This run uses the IHP SG13G2 PDK with a modified .lib file. The gates' delay, capacitance and power values were changed, so the results differ from those of the original IHP SG13G2. The other PDK files (.lef, .gds, wire RC) are unchanged.

--- src/rtl/hypercorex_fetch_pkg.sv ---
// Shared types and defaults for the item-memory stream fetchers.
package hypercorex_fetch_pkg;

  localparam int unsigned DefaultSlotWidth = 16;

  typedef enum logic [2:0] {
    IDLE,
    REQ,
    WAIT,
    STREAM,
    DONE
  } fetch_state_t;

endpackage

--- src/rtl/mux.sv ---
// Generic N-way selector over a flat vector of equally sized fields.
module mux #(
  parameter int unsigned NumSel    = 2,
  parameter int unsigned DataWidth = 8,
  parameter int unsigned SelWidth  = (NumSel > 1) ? $clog2(NumSel) : 1
) (
  input  logic [NumSel*DataWidth-1:0] data_i,
  input  logic [SelWidth-1:0]         sel_i,
  output logic [DataWidth-1:0]        data_o
);

  assign data_o = data_i[sel_i*DataWidth +: DataWidth];

endmodule

--- src/rtl/im_stream_fetcher.sv ---
// Reads packed item indices from data memory one word at a time and streams
// them over a valid/ready port; single outstanding read, no prefetch.
module im_stream_fetcher
  import hypercorex_fetch_pkg::*;
#(
  parameter int unsigned MemAddrWidth  = 32,
  parameter int unsigned MemDataWidth  = 64,
  parameter int unsigned SlotWidth     = DefaultSlotWidth,
  parameter int unsigned ImAddrWidth   = 10,
  parameter int unsigned NumItemsWidth = 16,
  parameter int unsigned SlotsPerWord  = MemDataWidth / SlotWidth
) (
  input  logic                     clk_i,
  input  logic                     rst_ni,
  input  logic                     clr_i,
  input  logic                     start_i,
  input  logic [MemAddrWidth-1:0]  cfg_base_addr_i,
  input  logic [NumItemsWidth-1:0] cfg_num_items_i,
  output logic                     busy_o,
  output logic                     done_o,
  output logic                     mem_req_o,
  output logic [MemAddrWidth-1:0]  mem_addr_o,
  input  logic                     mem_gnt_i,
  input  logic                     mem_rvalid_i,
  input  logic [MemDataWidth-1:0]  mem_rdata_i,
  output logic [ImAddrWidth-1:0]   lowdim_data_o,
  output logic                     lowdim_valid_o,
  input  logic                     lowdim_ready_i
);

  localparam int unsigned SlotIdxWidth = (SlotsPerWord > 1) ? $clog2(SlotsPerWord) : 1;
  localparam logic [MemAddrWidth-1:0] WordBytes = MemAddrWidth'(MemDataWidth / 8);
  localparam logic [SlotIdxWidth-1:0] LastSlot  = SlotIdxWidth'(SlotsPerWord - 1);

  fetch_state_t             state;
  logic [NumItemsWidth-1:0] num_items;
  logic [NumItemsWidth-1:0] item_cnt;
  logic [SlotIdxWidth-1:0]  slot_idx;
  logic [MemDataWidth-1:0]  word_buf;
  logic [SlotWidth-1:0]     slot_data;
  logic                     handshake;
  logic                     last_item;

  assign handshake = lowdim_valid_o & lowdim_ready_i;
  assign last_item = (item_cnt + 1'b1) == num_items;

  mux #(
    .NumSel   (SlotsPerWord),
    .DataWidth(SlotWidth),
    .SelWidth (SlotIdxWidth)
  ) i_slot_mux (
    .data_i(word_buf),
    .sel_i (slot_idx),
    .data_o(slot_data)
  );

  assign lowdim_data_o = slot_data[ImAddrWidth-1:0];

  // Outputs are registered alongside the state so they change only on transitions.
  always_ff @(posedge clk_i) begin
    if (!rst_ni || clr_i) begin
      state          <= IDLE;
      num_items      <= '0;
      item_cnt       <= '0;
      slot_idx       <= '0;
      word_buf       <= '0;
      mem_addr_o     <= '0;
      mem_req_o      <= 1'b0;
      busy_o         <= 1'b0;
      done_o         <= 1'b0;
      lowdim_valid_o <= 1'b0;
    end else begin
      done_o <= 1'b0;
      unique case (state)
        IDLE: begin
          if (start_i) begin
            num_items  <= cfg_num_items_i;
            mem_addr_o <= cfg_base_addr_i;
            item_cnt   <= '0;
            slot_idx   <= '0;
            busy_o     <= 1'b1;
            if (cfg_num_items_i == '0) begin
              state <= DONE;
            end else begin
              state     <= REQ;
              mem_req_o <= 1'b1;
            end
          end
        end
        REQ: begin
          if (mem_gnt_i) begin
            mem_req_o <= 1'b0;
            state     <= WAIT;
          end
        end
        WAIT: begin
          if (mem_rvalid_i) begin
            word_buf       <= mem_rdata_i;
            lowdim_valid_o <= 1'b1;
            state          <= STREAM;
          end
        end
        STREAM: begin
          if (handshake) begin
            item_cnt <= item_cnt + 1'b1;
            slot_idx <= slot_idx + 1'b1;
            if (last_item) begin
              lowdim_valid_o <= 1'b0;
              state          <= DONE;
            end else if (slot_idx == LastSlot) begin
              lowdim_valid_o <= 1'b0;
              slot_idx       <= '0;
              mem_addr_o     <= mem_addr_o + WordBytes;
              mem_req_o      <= 1'b1;
              state          <= REQ;
            end
          end
        end
        DONE: begin
          done_o <= 1'b1;
          busy_o <= 1'b0;
          state  <= IDLE;
        end
        default: state <= IDLE;
      endcase
    end
  end

endmodule

--- config.mk ---
export PLATFORM = ihp-sg13g2
export DESIGN_NAME = im_stream_fetcher
export DESIGN_NICKNAME = d
export VERILOG_FILES = /design/src/rtl/hypercorex_fetch_pkg.sv /design/src/rtl/mux.sv /design/src/rtl/im_stream_fetcher.sv
export SDC_FILE = /design/constraint.sdc
export NUM_CORES = 1
export LEC_CHECK = 0
export CORE_MARGIN = 20
export CORE_UTILIZATION = 47
export CTS_BUF_LIST = sg13g2_buf_2 sg13g2_buf_4 sg13g2_buf_8
export DETAILED_ROUTE_END_ITERATION = 8
export DONT_BUFFER_PORTS = 1
export LIB_FILES = /design/modified/sg13g2_stdcell_typ_1p20V_25C.lib
export SYNTH_ARGS = -nofsm -noshare
export SYNTH_HDL_FRONTEND = slang
export SYNTH_HIERARCHICAL = 1
export SYNTH_SLANG_ARGS = --single-unit
export TNS_END_PERCENT = 50
--- constraint.sdc ---
create_clock -name clk_i -period 3.35 [get_ports clk_i]
set_clock_uncertainty 0.1 [all_clocks]
set_input_delay 0.1675 -clock clk_i [delete_from_list [all_inputs] [get_ports clk_i]]
set_output_delay 0.1675 -clock clk_i [all_outputs]
set_load 0.02 [all_outputs]
--- ihp-sg13g2_excerpts/config.mk ---
# From ihp-sg13g2/config.mk (excerpt)
# A value set with ?= is a default, which the design's own settings replace.
export DONT_USE_CELLS += \
sg13g2_lgcp_1 \
sg13g2_sighold \
sg13g2_slgcp_1 \
sg13g2_dfrbp_2
export CORE_MARGIN ?= 17.5
export PLACE_DENSITY ?= 0.65
export MIN_ROUTING_LAYER    ?= Metal2
export MAX_ROUTING_LAYER    ?= Metal5
--- ihp-sg13g2_excerpts/tech.lef ---
# From ihp-sg13g2/lef/sg13g2_tech.lef (excerpt)
LAYER Metal1
  TYPE ROUTING ;
  DIRECTION HORIZONTAL ;
  PITCH 0.42 ;
  WIDTH 0.16 ;
END Metal1
LAYER Metal2
  TYPE ROUTING ;
  DIRECTION VERTICAL ;
  PITCH 0.48 ;
  WIDTH 0.20 ;
END Metal2
LAYER Metal3
  TYPE ROUTING ;
  DIRECTION HORIZONTAL ;
  PITCH 0.42 ;
  WIDTH 0.20 ;
END Metal3
LAYER Metal4
  TYPE ROUTING ;
  DIRECTION VERTICAL ;
  PITCH 0.48 ;
  WIDTH 0.20 ;
END Metal4
LAYER Metal5
  TYPE ROUTING ;
  DIRECTION HORIZONTAL ;
  PITCH 0.42 ;
  WIDTH 0.20 ;
END Metal5
# From ihp-sg13g2/lef/sg13g2_stdcell.lef (excerpt)
SITE CoreSite
  CLASS CORE ;
  SIZE 0.48 BY 3.78 ;
END CoreSite
--- ihp-sg13g2_excerpts/setRC.tcl ---
# From ihp-sg13g2/setRC.tcl (excerpt)
# kohm/um and pF/um, for estimates until the routed wires are extracted.
set_layer_rc -layer Metal2 -resistance 2.53519E-03 -capacitance 1.69121E-04
set_layer_rc -layer Metal3 -resistance 1.54329E-03 -capacitance 1.82832E-04
set_layer_rc -layer Metal4 -resistance 6.31424E-04 -capacitance 1.66454E-04
set_layer_rc -layer Metal5 -resistance 6.84051E-04 -capacitance 8.57431E-05
set_wire_rc -signal -resistance 2.07259E-03 -capacitance 1.73072E-04
set_wire_rc -clock -resistance 2.48603E-03 -capacitance 1.44812E-04
--- ihp-sg13g2_excerpts/modified/cells.lib ---
/* Modified .lib (not the original IHP SG13G2 values) */
/* An excerpt, not the whole library; the values are the modified ones that the flow read. Cells:
   for some kinds of gate, the type with the most instances after synthesis of run 1. Some cells of
   the worst setup path after synthesis of run 1 are included. Some of that path's arcs have their
   delay table, with only the index points near the path's slews and loads. Where several tables fit
   an arc's edges, the slowest sets its delay; tables that set no delay on this path are left out.
   The other tables are samples, cut to their first index points. Other cells, attributes and tables
   are omitted. */
/* /design/modified/sg13g2_stdcell_typ_1p20V_25C.lib (modified) */
library (sg13g2_stdcell_typ_1p20V_25C) {
  delay_model : table_lookup;
  capacitive_load_unit (1,pf);
  leakage_power_unit : "1pW";
  time_unit : "1ns";
  voltage_unit : "1V";
  input_threshold_pct_fall : 50;
  input_threshold_pct_rise : 50;
  nom_voltage : 1.2;
  output_threshold_pct_fall : 50;
  output_threshold_pct_rise : 50;
  slew_lower_threshold_pct_fall : 20;
  slew_lower_threshold_pct_rise : 20;
  slew_upper_threshold_pct_fall : 80;
  slew_upper_threshold_pct_rise : 80;
  power_lut_template (POWER_7x7ds1) {
    variable_1 : input_transition_time;
    variable_2 : total_output_net_capacitance;
  }
  lu_table_template (TIMING_DELAY_7x7ds1) {
    variable_1 : input_net_transition;
    variable_2 : total_output_net_capacitance;
  }
  power_lut_template (passive_POWER_7x1ds1) {
    variable_1 : input_transition_time;
  }
  cell (sg13g2_a21o_1) {
    area : 12.7008;
    pin (X) {
      direction : "output";
      function : "((A1*A2)+B1)";
      timing () {
        related_pin : "B1";
        timing_sense : positive_unate;
        timing_type : combinational;
        when : "(A1 * !A2)";
        cell_fall (TIMING_DELAY_7x7ds1) {
          index_1 ("0.0186, 0.0966, 0.174");
          index_2 ("0.001, 0.0234");
          values ( \
            "0.0910416, 0.156301", \
            "0.123776, 0.18941", \
            "0.14762, 0.214789" \
          );
        }
      }
    }
    pin (A1) {
      direction : "input";
      capacitance : 0.00285346;
    }
    pin (A2) {
      direction : "input";
      capacitance : 0.00294771;
    }
    pin (B1) {
      direction : "input";
      capacitance : 0.00276321;
    }
  }
  cell (sg13g2_a21oi_1) {
    area : 9.072;
    cell_leakage_power : 52.6594;
    pin (Y) {
      direction : "output";
      function : "!((A1*A2)+B1)";
      internal_power () {
        related_pin : "B1";
        rise_power (POWER_7x7ds1) {
          index_1 ("0.0186, 0.0966");
          index_2 ("0.001, 0.0234, 0.039");
          values ( \
            "0.00205045, 0.00245955, 0.00242181", \
            "0.0019961, 0.00223201, 0.00227592" \
          );
        }
      }
    }
    pin (A1) {
      direction : "input";
      capacitance : 0.00316462;
    }
    pin (A2) {
      direction : "input";
      capacitance : 0.00320196;
    }
    pin (B1) {
      direction : "input";
      capacitance : 0.0030222;
    }
  }
  cell (sg13g2_and2_1) {
    area : 9.072;
    cell_leakage_power : 97.7031;
    pin (X) {
      direction : "output";
      function : "(A*B)";
    }
    pin (A) {
      direction : "input";
      capacitance : 0.00213575;
    }
    pin (B) {
      direction : "input";
      capacitance : 0.00213034;
    }
  }
  cell (sg13g2_and3_1) {
    area : 12.7008;
    pin (X) {
      direction : "output";
      function : "(A*B*C)";
      timing () {
        related_pin : "C";
        timing_sense : positive_unate;
        timing_type : combinational;
        cell_rise (TIMING_DELAY_7x7ds1) {
          index_1 ("0.0186, 0.0966");
          index_2 ("0.001, 0.0234");
          values ( \
            "0.160627, 0.278185", \
            "0.20592, 0.324497" \
          );
        }
      }
    }
    pin (A) {
      direction : "input";
      capacitance : 0.00213;
    }
    pin (B) {
      direction : "input";
      capacitance : 0.0021121;
    }
    pin (C) {
      direction : "input";
      capacitance : 0.00211888;
    }
  }
  cell (sg13g2_buf_1) {
    area : 7.2576;
    cell_leakage_power : 76.1187;
    pin (X) {
      direction : "output";
      function : "A";
    }
    pin (A) {
      direction : "input";
      capacitance : 0.00174281;
    }
  }
  cell (sg13g2_buf_4) {
    area : 14.5152;
    pin (X) {
      direction : "output";
      function : "A";
      timing () {
        related_pin : "A";
        timing_sense : positive_unate;
        timing_type : combinational;
        cell_fall (TIMING_DELAY_7x7ds1) {
          index_1 ("0.0186, 0.0966, 0.174");
          index_2 ("0.001, 0.0936, 0.156");
          values ( \
            "0.0793046, 0.16084, 0.205815", \
            "0.126803, 0.20962, 0.254794", \
            "0.158147, 0.243613, 0.288746" \
          );
        }
      }
    }
    pin (A) {
      direction : "input";
      capacitance : 0.00285066;
    }
  }
  cell (sg13g2_dfrbpq_1) {
    area : 48.9888;
    cell_leakage_power : 214.417;
    pin (Q) {
      direction : "output";
      function : "IQ";
      timing () {
        related_pin : "CLK";
        timing_sense : non_unate;
        timing_type : rising_edge;
        cell_rise (TIMING_DELAY_7x7ds1) {
          index_1 ("0.0186, 0.0966");
          index_2 ("0.001, 0.0234, 0.039");
          values ( \
            "0.157875, 0.223772, 0.267521", \
            "0.195822, 0.262299, 0.306165" \
          );
        }
      }
    }
    pin (CLK) {
      direction : "input";
      capacitance : 0.00224344;
      internal_power () {
        rise_power (passive_POWER_7x1ds1) {
          index_1 ("0.0186, 0.0966");
          values ( \
            "0.0149132, 0.0143917" \
          );
        }
      }
    }
    pin (D) {
      direction : "input";
      capacitance : 0.00114989;
    }
    pin (RESET_B) {
      direction : "input";
      capacitance : 0.00412019;
    }
    ff (IQ,IQN) {
      clear : "RESET_B'";
      clocked_on : "CLK";
      next_state : "D";
    }
  }
  cell (sg13g2_inv_1) {
    area : 5.4432;
    cell_leakage_power : 27.0914;
    pin (Y) {
      direction : "output";
      function : "!(A)";
      timing () {
        related_pin : "A";
        timing_sense : negative_unate;
        timing_type : combinational;
        cell_rise (TIMING_DELAY_7x7ds1) {
          index_1 ("0.0186, 0.0966, 0.174");
          index_2 ("0.001, 0.0234");
          values ( \
            "0.0374278, 0.154512", \
            "0.0724968, 0.23183", \
            "0.0900159, 0.293075" \
          );
        }
      }
    }
    pin (A) {
      direction : "input";
      capacitance : 0.00255203;
    }
  }
  cell (sg13g2_mux2_1) {
    area : 18.144;
    pin (X) {
      direction : "output";
      function : "(!S*A0)+(S*A1)";
      timing () {
        related_pin : "S";
        timing_sense : negative_unate;
        timing_type : combinational;
        when : "(A0 * !A1)";
        cell_fall (TIMING_DELAY_7x7ds1) {
          index_1 ("0.174, 0.3294, 0.6408");
          index_2 ("0.001, 0.0234, 0.039");
          values ( \
            "0.367205, 0.492391, 0.561547", \
            "0.425186, 0.55055, 0.619516", \
            "0.509992, 0.635402, 0.704549" \
          );
        }
      }
    }
    pin (A0) {
      direction : "input";
      capacitance : 0.0025303;
    }
    pin (A1) {
      direction : "input";
      capacitance : 0.002625;
    }
    pin (S) {
      direction : "input";
      capacitance : 0.00459578;
    }
  }
  cell (sg13g2_mux4_1) {
    area : 38.1024;
    cell_leakage_power : 232.488;
    pin (X) {
      direction : "output";
      function : "(A0*(!S0*!S1))+(A1*(S0*!S1))+(A2*(!S0*S1))+(A3*(S0*S1))";
    }
    pin (A0) {
      direction : "input";
      capacitance : 0.00253198;
    }
    pin (A1) {
      direction : "input";
      capacitance : 0.00251136;
    }
    pin (A2) {
      direction : "input";
      capacitance : 0.00253076;
    }
    pin (A3) {
      direction : "input";
      capacitance : 0.00258696;
    }
    pin (S0) {
      direction : "input";
      capacitance : 0.00750639;
    }
    pin (S1) {
      direction : "input";
      capacitance : 0.00456643;
    }
  }
  cell (sg13g2_nand2_1) {
    area : 7.2576;
    cell_leakage_power : 51.1847;
    pin (Y) {
      direction : "output";
      function : "!(A*B)";
      internal_power () {
        related_pin : "B";
        rise_power (POWER_7x7ds1) {
          index_1 ("0.0186, 0.0966, 0.174");
          index_2 ("0.001, 0.0234, 0.039");
          values ( \
            "0.00210997, 0.00226955, 0.00224286", \
            "0.00194495, 0.00212231, 0.00212793", \
            "0.00207079, 0.0020556, 0.00209574" \
          );
        }
      }
    }
    pin (A) {
      direction : "input";
      capacitance : 0.00236646;
    }
    pin (B) {
      direction : "input";
      capacitance : 0.00244206;
    }
  }
  cell (sg13g2_nand4_1) {
    area : 10.8864;
    pin (Y) {
      direction : "output";
      function : "!(A*B*C*D)";
      timing () {
        related_pin : "D";
        timing_sense : negative_unate;
        timing_type : combinational;
        cell_fall (TIMING_DELAY_7x7ds1) {
          index_1 ("0.0186, 0.0966");
          index_2 ("0.001, 0.0234, 0.039");
          values ( \
            "0.107014, 0.336548, 0.494636", \
            "0.140344, 0.374081, 0.532635" \
          );
        }
      }
    }
    pin (A) {
      direction : "input";
      capacitance : 0.00235424;
    }
    pin (B) {
      direction : "input";
      capacitance : 0.00246848;
    }
    pin (C) {
      direction : "input";
      capacitance : 0.00248384;
    }
    pin (D) {
      direction : "input";
      capacitance : 0.00245946;
    }
  }
  cell (sg13g2_nor2_1) {
    area : 7.2576;
    cell_leakage_power : 50.5833;
    pin (Y) {
      direction : "output";
      function : "!(A+B)";
    }
    pin (A) {
      direction : "input";
      capacitance : 0.00279743;
    }
    pin (B) {
      direction : "input";
      capacitance : 0.00268554;
    }
  }
  cell (sg13g2_nor4_1) {
    area : 10.8864;
    pin (Y) {
      direction : "output";
      function : "!(A+B+C+D)";
      timing () {
        related_pin : "A";
        timing_sense : negative_unate;
        timing_type : combinational;
        cell_rise (TIMING_DELAY_7x7ds1) {
          index_1 ("0.0186, 0.0966");
          index_2 ("0.001, 0.0234, 0.039");
          values ( \
            "0.130933, 0.43234, 0.639546", \
            "0.159512, 0.4618, 0.669531" \
          );
        }
      }
    }
    pin (A) {
      direction : "input";
      capacitance : 0.00274781;
    }
    pin (B) {
      direction : "input";
      capacitance : 0.00276276;
    }
    pin (C) {
      direction : "input";
      capacitance : 0.00273454;
    }
    pin (D) {
      direction : "input";
      capacitance : 0.00260598;
    }
  }
  cell (sg13g2_o21ai_1) {
    area : 9.072;
    cell_leakage_power : 65.8528;
    pin (Y) {
      direction : "output";
      function : "!((A1+A2)*B1)";
      timing () {
        related_pin : "A1";
        timing_sense : negative_unate;
        timing_type : combinational;
        cell_rise (TIMING_DELAY_7x7ds1) {
          index_1 ("0.0186, 0.0966");
          index_2 ("0.001, 0.0234");
          values ( \
            "0.0808782, 0.270589", \
            "0.115371, 0.309799" \
          );
        }
      }
    }
    pin (A1) {
      direction : "input";
      capacitance : 0.00293325;
    }
    pin (A2) {
      direction : "input";
      capacitance : 0.00290632;
    }
    pin (B1) {
      direction : "input";
      capacitance : 0.00279238;
    }
  }
  cell (sg13g2_or2_1) {
    area : 9.072;
    cell_leakage_power : 72.3838;
    pin (X) {
      direction : "output";
      function : "(A+B)";
      timing () {
        related_pin : "A";
        timing_sense : positive_unate;
        timing_type : combinational;
        cell_rise (TIMING_DELAY_7x7ds1) {
          index_1 ("0.0186, 0.0966, 0.174");
          index_2 ("0.001, 0.0234");
          values ( \
            "0.0789134, 0.171277", \
            "0.130943, 0.224039", \
            "0.164496, 0.25881" \
          );
        }
      }
    }
    pin (A) {
      direction : "input";
      capacitance : 0.00281437;
    }
    pin (B) {
      direction : "input";
      capacitance : 0.00261872;
    }
  }
  cell (sg13g2_tiehi) {
    area : 7.2576;
    cell_leakage_power : 24.3878;
    pin (L_HI) {
      direction : "output";
      function : "1";
    }
  }
  cell (sg13g2_xnor2_1) {
    area : 14.5152;
    cell_leakage_power : 105.174;
    pin (Y) {
      direction : "output";
      function : "!(A^B)";
      timing () {
        related_pin : "A";
        timing_sense : non_unate;
        timing_type : combinational;
        cell_rise (TIMING_DELAY_7x7ds1) {
          index_1 ("0.0186, 0.0966");
          index_2 ("0.001, 0.0234, 0.039");
          values ( \
            "0.0685391, 0.234883, 0.348197", \
            "0.103242, 0.275415, 0.389188" \
          );
        }
      }
    }
    pin (A) {
      direction : "input";
      capacitance : 0.00550935;
    }
    pin (B) {
      direction : "input";
      capacitance : 0.00498654;
    }
  }
}
The following results are with the modified .lib, not the original.
The excerpt's cells in the synthesized netlist of run 1
Instances and area: nand2_1 (count 193, total area 1400.7 um^2); dfrbpq_1 (count 137, total area 6711.5 um^2); a21oi_1 (count 135, total area 1224.7 um^2); o21ai_1 (count 80, total area 725.8 um^2); buf_1 (count 61, total area 442.7 um^2); nor2_1 (count 50, total area 362.9 um^2); and2_1 (count 35, total area 317.5 um^2); inv_1 (count 26, total area 141.5 um^2); mux4_1 (count 17, total area 647.7 um^2); nand4_1 (count 17, total area 185.1 um^2); nor4_1 (count 13, total area 141.5 um^2); a21o_1 (count 9, total area 114.3 um^2); buf_4 (count 8, total area 116.1 um^2); or2_1 (count 8, total area 72.6 um^2); xnor2_1 (count 7, total area 101.6 um^2); and3_1 (count 7, total area 88.9 um^2); mux2_1 (count 4, total area 72.6 um^2); tiehi (count 1, total area 7.3 um^2); other types (17) (count 141, total area 1701.6 um^2); all cells (count 949, total area 14576.6 um^2).

Worst setup path after synthesis of run 1, arc by arc
Ideal clock, no wire load.

Path kind: register -> register. Launch clock arrival: 0.0000 ns.

Arc by arc: dfrbpq_1 (pins CLK to Q, transitions rise to rise, slew at the input 0.0000 ns, output load 0.0067 pF, arc delay 0.1656 ns, output arrival 0.1656 ns); buf_8 (pins A to X, transitions rise to rise, slew at the input 0.0394 ns, output load 0.0281 pF, arc delay 0.0973 ns, output arrival 0.2629 ns); nand4_1 (pins D to Y, transitions rise to fall, slew at the input 0.0360 ns, output load 0.0027 pF, arc delay 0.1322 ns, output arrival 0.3951 ns); buf_4 (pins A to X, transitions fall to fall, slew at the input 0.0917 ns, output load 0.0194 pF, arc delay 0.1403 ns, output arrival 0.5354 ns); nor4_1 (pins A to Y, transitions fall to rise, slew at the input 0.0408 ns, output load 0.0109 pF, arc delay 0.2722 ns, output arrival 0.8076 ns); mux2_1 (pins S to X, transitions rise to fall, slew at the input 0.2793 ns, output load 0.0056 pF, arc delay 0.4323 ns, output arrival 1.2399 ns); a21o_1 (pins B1 to X, transitions fall to fall, slew at the input 0.0817 ns, output load 0.0053 pF, arc delay 0.1300 ns, output arrival 1.3699 ns); nor4_2 (pins B to Y, transitions fall to rise, slew at the input 0.0352 ns, output load 0.0086 pF, arc delay 0.1781 ns, output arrival 1.5480 ns); nand4_1 (pins C to Y, transitions rise to fall, slew at the input 0.1560 ns, output load 0.0017 pF, arc delay 0.1608 ns, output arrival 1.7088 ns); buf_1 (pins A to X, transitions fall to fall, slew at the input 0.0897 ns, output load 0.0123 pF, arc delay 0.1411 ns, output arrival 1.8499 ns); o21ai_1 (pins A1 to Y, transitions fall to rise, slew at the input 0.0621 ns, output load 0.0022 pF, arc delay 0.1101 ns, output arrival 1.9600 ns); and3_1 (pins C to X, transitions rise to rise, slew at the input 0.0917 ns, output load 0.0011 pF, arc delay 0.2038 ns, output arrival 2.1639 ns).

Data arrival time: 2.1639 ns. Data required time: 3.1262 ns. Setup slack: 0.9623 ns.

The following results are with the modified .lib, not the original.
==> implementation parameters, run 1 <==
Parameter                              Value

Run status
  Result of the run    complete, but fails checks
  Violations in the final reports    fanout limit

Detailed routing
  ANT nets after route    0
  Routed Wire Length    28200 um
  Starting DRC count in detailed routing    323
  Routed via count divided by cell count    5.97
  Remaining design rule violation count    0
  Avg WL per Cell    25.4 um
  Detailed-routing iteration count for the pre-antenna-repair pass    5
  Via count    6627

GRT
  GR Util All Layers    0.0901
  Congestion Overflow GR    0
  Number of antenna violations at the first check in global routing    0
  First-pass GRT wire length    44000 um
  Largest net degree at the start of global routing    17
  Vias in the first global route    6613

Cells and area
  Total number of nets in the final design    1216
  Top library cells by usage in the layout, fill and taps aside    sg13g2_nand2_1, sg13g2_dfrbpq_1, sg13g2_tiehi
  Fraction of final layout cells with drive strength greater than 1    0.0477
  Area growth from synthesis to final layout    25.6%
  Layout Utilization    0.611
  Post-route cell area    15800 um^2
  Diode insertion count for antenna repair    0
  Final Instance Count excl. Fillers    1110
  Most common library cell in the layout ignoring fill and taps    sg13g2_nand2_1

Floorplan
  Area of the die    41500 um^2
  Die Span Y    204 um
  Tap Count    0
  Number of placement rows    42
  Top-level I/O count    165
  Width of the chip    204 um
  Starting utilization of the core area    0.487
  Core Footprint    25900 um^2

Timing
  Max-slew violation total from the final report    0
  Slew Limit Headroom    0.797
  Accumulated negative setup slack    0 ps
  Top achievable clock speed    320 MHz
  Setup WS post-layout    221 ps
  Tightest hold margin    41.6 ps
  Final Hold Viols    0
  Final count of negative-setup-slack endpoints    0
  Unrepaired setup endpoints after global routing    false
  Max-fanout violation count    1
  Worst-Margin Slew    508 ps
  Clock period minus worst slack    3130 ps
  Final cycle utilization of the critical path    0.934

Placement
  Number of placed instances with taps included    948
  Post-DP Area    13000 um^2
  Number of input and output port buffers inserted    0
  Post-Place Worst Slack    436 ps
  Detailed-placement wirelength estimate    20700 um
  Weighted congestion reported at the end of routability-driven placement    0.547

Power and ir drop
  Leakage power    337 nW
  Peak ir drop on the vdd network    4.54 mV
  Power Total    4.06 mW
  Power density normalized to cell area    256 nW/um^2

Yosys
  Average footprint of a synthesized cell    14.9 um^2
  Post-synthesis instance area    12600 um^2
  Synth Instances    847
  Warning count from the yosys run    4

Min path
  Path category of the worst min-delay check    in2reg
  Destination of the worst hold path    mem_addr_o[23]
  Hold Crit Depth    3
  Min-Delay Startpoint    rst_ni

Clock network
  Sink count of the clock tree    113
  CTS tree    done
  Largest buffer count on any clock path    3
  Insertion delay of the later-clocked pin in the worst-skew pair    360 ps
  Clock-pin slew on the worst setup and hold paths    30 ps
  Num CTS Buffers    49
  Root Driver    sg13g2_buf_8
  Depth of the CTS H-tree    5

Worst setup path
  Setup crit end kind    flip-flop
  Kind of start point of the critical path    flip-flop
  Worst-case register-to-register setup slack    220 ps
  Critical path type    reg2reg
  CP arrival    3270 ps
  Cell depth of the worst flop-to-flop path    9
  Data required time at the worst endpoint    3490 ps
  Critical path fanouts, max    7
  Beginning of the worst register-to-register path    item_cnt[8]
  Capture instance of the worst register-to-register path    lowdim_valid_o

Job
  Number of maximum-capacitance constraint violations    0
-- critical path, stage by stage, from the launching register on --
cell,delay [ps]
sg13g2_dfrbpq_1,270
sg13g2_nand2_1,280
sg13g2_nor4_1,410
sg13g2_mux2_1,480
sg13g2_a21o_1,140
sg13g2_nor4_2,240
sg13g2_nand4_1,400
sg13g2_a21oi_1,160
sg13g2_nor2_1,60
sg13g2_dlygate4sd3_1,470
-- registers in the layout, summed over array words and instances, names as in the netlist, 2 cells and up --
name / count
state: 3
word_buf: 40
num_items: 16
mem_addr_o: 32
slot_idx: 2
item_cnt: 16
-- per-layer routing --
layer,part of all wire,vias to the layer above,global-route usage,wire (um)
Metal4,0.031,0,0,883
Metal3,0.44,161,0.141,12300
Metal5,0,-,0,0
Metal2,0.53,3056,0.229,15000
Metal1,-,3410,-,-
-- power breakdown --
part           total, mW  internal, mW  switching (mW)
Sequential          2.53          2.50          0.0245
Combinational      0.167        0.0844          0.0822
Clock               1.37         0.940           0.426
Total               4.06          3.53           0.532
-- worst max-delay path by stage --
stage / slack (ps) / start / to / cells after the start
floorplan: 960 / item_cnt[7] / state[2] / 11
global placement: 500 / item_cnt[8] / mem_addr_o[7] / 9
detailed placement: 440 / item_cnt[8] / mem_addr_o[7] / 9
CTS: 240 / item_cnt[8] / lowdim_valid_o / 9
global route: 3 / item_cnt[8] / lowdim_valid_o / 9
finish: 220 / item_cnt[8] / lowdim_valid_o / 9
-- area by class of cell --
cell class | instances | area [um^2]
fillers | 1344 | 10100
clock buffers | 49 | 1160
multi-input cells | 619 | 5940
flip-flops and latches | 113 | 5540
repair buffers | 175 | 2160
inverters | 26 | 142
clock inverters | 15 | 81.6
tie cells | 113 | 820
-- timing repair --
action | 4_1_cts | 5_1_grt
hold buffers | 98 | 0
hold endpoints to repair | 93 | 0
setup buffers | 0 | 0
gates resized for setup | 0 | 0
No activity file was read; power rests on OpenSTA's default activity.
==> run 2, diff against run 1 <==
- PLACE_DENSITY: not set -> 0.66
- clock period: 3.35 -> 2.72 ns (I/O delays scaled with it)
The following results are with the modified .lib, not the original.
==> implementation parameters, run 2 (synthesis gave the netlist of run 1 again) <==
Parameter                              Value

Cells and area
  Fill cell count    1362 (+1.3%)
  Diode insertion count for antenna repair    0 (unchanged)
  Layout Utilization    0.615 (+0.00385)
  Area growth from synthesis to final layout    26.4%
  Final Instance Count excl. Fillers    1124 (+1.3%)
  Top library cells by usage in the layout, fill and taps aside    sg13g2_nand2_1, sg13g2_dfrbpq_1, sg13g2_tiehi
  Fraction of final layout cells with drive strength greater than 1    0.0596 (+0.0119)
  Register name with the most flops    word_buf
  Most common library cell in the layout ignoring fill and taps    sg13g2_nand2_1
  Biggest registers after layout    word_buf (40), mem_addr_o (32)
  Max FFs per register    40 (unchanged)
  Total number of nets in the final design    1230 (+1.2%)

Power and ir drop
  Share of power burned in combinational logic    0.042 (about the same)
  Psw    0.662 mW (+24%)
  Net switching share of the total power    0.132 (+0.00103)
  Leakage power    332 nW (-1.5%)
  Internal power component    4.34 mW (+23%)
  Power density normalized to cell area    314 nW/um^2 (+23%)
  Peak ir drop on the vdd network    11.6 mV (+160%)
  Clock network fraction of design power    0.337 (about the same)
  Power Total    5.01 mW (+23%)
  Flop pwr share    0.621 (-0.002)

Floorplan
  Top-level I/O count    165 (unchanged)
  Width of the chip    204 um (unchanged)
  Number of placement rows    42 (unchanged)
  Core Footprint    25900 um^2 (unchanged)
  Area of the die    41500 um^2 (unchanged)
  Starting utilization of the core area    0.487 (unchanged)
  Die Span Y    204 um (unchanged)
  Tap Count    0 (unchanged)

Placement
  Weighted congestion reported at the end of routability-driven placement    0.533 (-2.5%)
  Number of input and output port buffers inserted    0 (unchanged)
  Detailed-placement wirelength estimate    21000 um (+1.2%)
  Number of placed instances with taps included    958 (+1.1%)

Worst setup path
  Setup crit end kind    flip-flop
  Data required time at the worst endpoint    2870 ps (-620 ps)
  Cell depth of the worst flop-to-flop path    9 (unchanged)
  Capture instance of the worst register-to-register path    state[2]
  Critical path type    reg2reg
  Worst-case register-to-register setup slack    160 ps (-60 ps)
  Critical path origin    item_cnt[3]
  Kind of start point of the critical path    flip-flop
  CP arrival    2710 ps (-560 ps)
  Beginning of the worst register-to-register path    item_cnt[3]
  Critical path fanouts, max    6 (-1)

Clock network
  Num CTS Buffers    49 (unchanged)
  Sink count of the clock tree    113 (unchanged)
  Insertion delay of the later-clocked pin in the worst-skew pair    380 ps (+20 ps)
  Depth of the CTS H-tree    5 (unchanged)
  Clock-pin slew on the worst setup and hold paths    30 ps (about the same)
  CTS tree    done
  Largest buffer count on any clock path    3 (unchanged)
  Root Driver    sg13g2_buf_8

Min path
  Min-Delay Startpoint    rst_ni
  Hold Crit Depth    3 (unchanged)
  Path category of the worst min-delay check    in2reg
  Destination of the worst hold path    mem_addr_o[29]

Timing
  Final Hold Viols    0 (unchanged)
  Final count of negative-setup-slack endpoints    0 (unchanged)
  Top achievable clock speed    391 MHz (+22%)
  Slew Limit Headroom    0.757 (-0.0404)
  Final cycle utilization of the critical path    0.941 (+0.00706)
  Worst-Margin Slew    609 ps (+101 ps)
  Max-fanout violation count    1 (unchanged)
  Max-slew violation total from the final report    0 (unchanged)
  Clock period minus worst slack    2560 ps (-569 ps)

Run status
  Result of the run    complete, but fails checks
  Violations in the final reports    fanout limit

GRT
  First-pass GRT wire length    44200 um (+0.62%)
  Vias in the first global route    6647 (+0.51%)
  Global-route layer with the greatest usage    Metal2
  Number of antenna violations at the first check in global routing    0 (unchanged)
  Global routing usage on Metal2    0.235 (+0.00603)
  Largest net degree at the start of global routing    17 (unchanged)
  Metal4 track utilization from global routing    0.000529 (+0.000529)
  Metal3 usage    0.141 (about the same)
  GR Util All Layers    0.0915 (+0.00142)
  Congestion Overflow GR    0 (unchanged)

Detailed routing
  Routed via count divided by cell count    5.91 (-1.0%)
  Detailed-routing iteration count for the pre-antenna-repair pass    4 (-1)
  Avg WL per Cell    25.5 um (+0.14%)
  Starting DRC count in detailed routing    379 (+17%)
  Via count    6641 (+0.21%)
  Routed Wire Length    28600 um (+1.4%)
  Remaining design rule violation count    0 (unchanged)
  ANT nets after route    0 (unchanged)

Job
  Number of maximum-capacitance constraint violations    0 (unchanged)
[run 2: changes by cell type in the layout (fill, tap and decap cells not counted)]
cell	before	now
sg13g2_buf_2	0	12
sg13g2_nor4_2	2	3
sg13g2_nor4_1	13	12
sg13g2_and4_1	9	8
sg13g2_dlygate4sd3_1	98	94
sg13g2_buf_1	77	83
sg13g2_and4_2	0	1
[run 2: per-stage QoR]
stage / TNS [ps] / worst slack (ps) / area, um^2 / hold slack [ps]
finish: 0 / 160 / 15900 / 11.6
global route: -115 / -39.2 / 15900 / 41.2
CTS: 0 / 78.2 / 15800 / 9.19
detailed placement: 0 / 128 / 13100 / 157
global placement: 0 / 120 / 13100 / 155
floorplan: 0 / 332 / 13400 / 149
[run 2: metal layers]
metal | vias up | routed length [um]
Metal1 | 3444 | -
Metal5 | - | 22
Metal3 | 189 | 12200
Metal2 | 3004 | 15300
Metal4 | 4 | 1060
[run 2: cell type report]
class                           count  area, um^2  share of cell area
Sequential cell                   113        5540               0.347
Inverter                           26         142             0.00888
Timing Repair Buffer              189        2250               0.141
Clock inverter                     15        81.6             0.00512
Clock buffer                       49        1160              0.0725
Tie cell                          113         820              0.0515
Multi-Input combinational cell    619        5960               0.374
[run 2: critical path, stage by stage (launching register included)]
cell	delay (ps)
sg13g2_dfrbpq_1	240
sg13g2_nand4_1	250
sg13g2_buf_1	170
sg13g2_nor4_2	200
sg13g2_mux2_1	420
sg13g2_a21o_1	140
sg13g2_nor4_2	250
sg13g2_nand4_1	270
sg13g2_o21ai_1	180
sg13g2_and3_1	230
[run 2: repair_timing]
action	in CTS	in global routing
setup buffers	0	8
setup endpoints to repair	0	28
hold buffers	94	0
gates resized for setup	0	12
hold endpoints to repair	92	0
[run 2: power groups by stage]
stage	Combinational (mW)	Sequential, mW	Clock (mW)
floorplan	0.0976	3.13	0
global placement	0.128	3.14	0
detailed placement	0.129	3.14	0
CTS	0.204	3.11	1.71
global route	0.232	3.11	1.80
finish	0.210	3.11	1.69
[run 2: worst max path at each step]
stage          slack [ps]              to  cells past startpoint
2_1_floorplan         330        state[2]                     11
3_3_place_gp          120  mem_addr_o[15]                     10
3_5_place_dp          130  mem_addr_o[12]                     10
4_1_cts                80  mem_addr_o[24]                     10
5_1_grt               -40  mem_addr_o[29]                     11
6_report              160        state[2]                      9
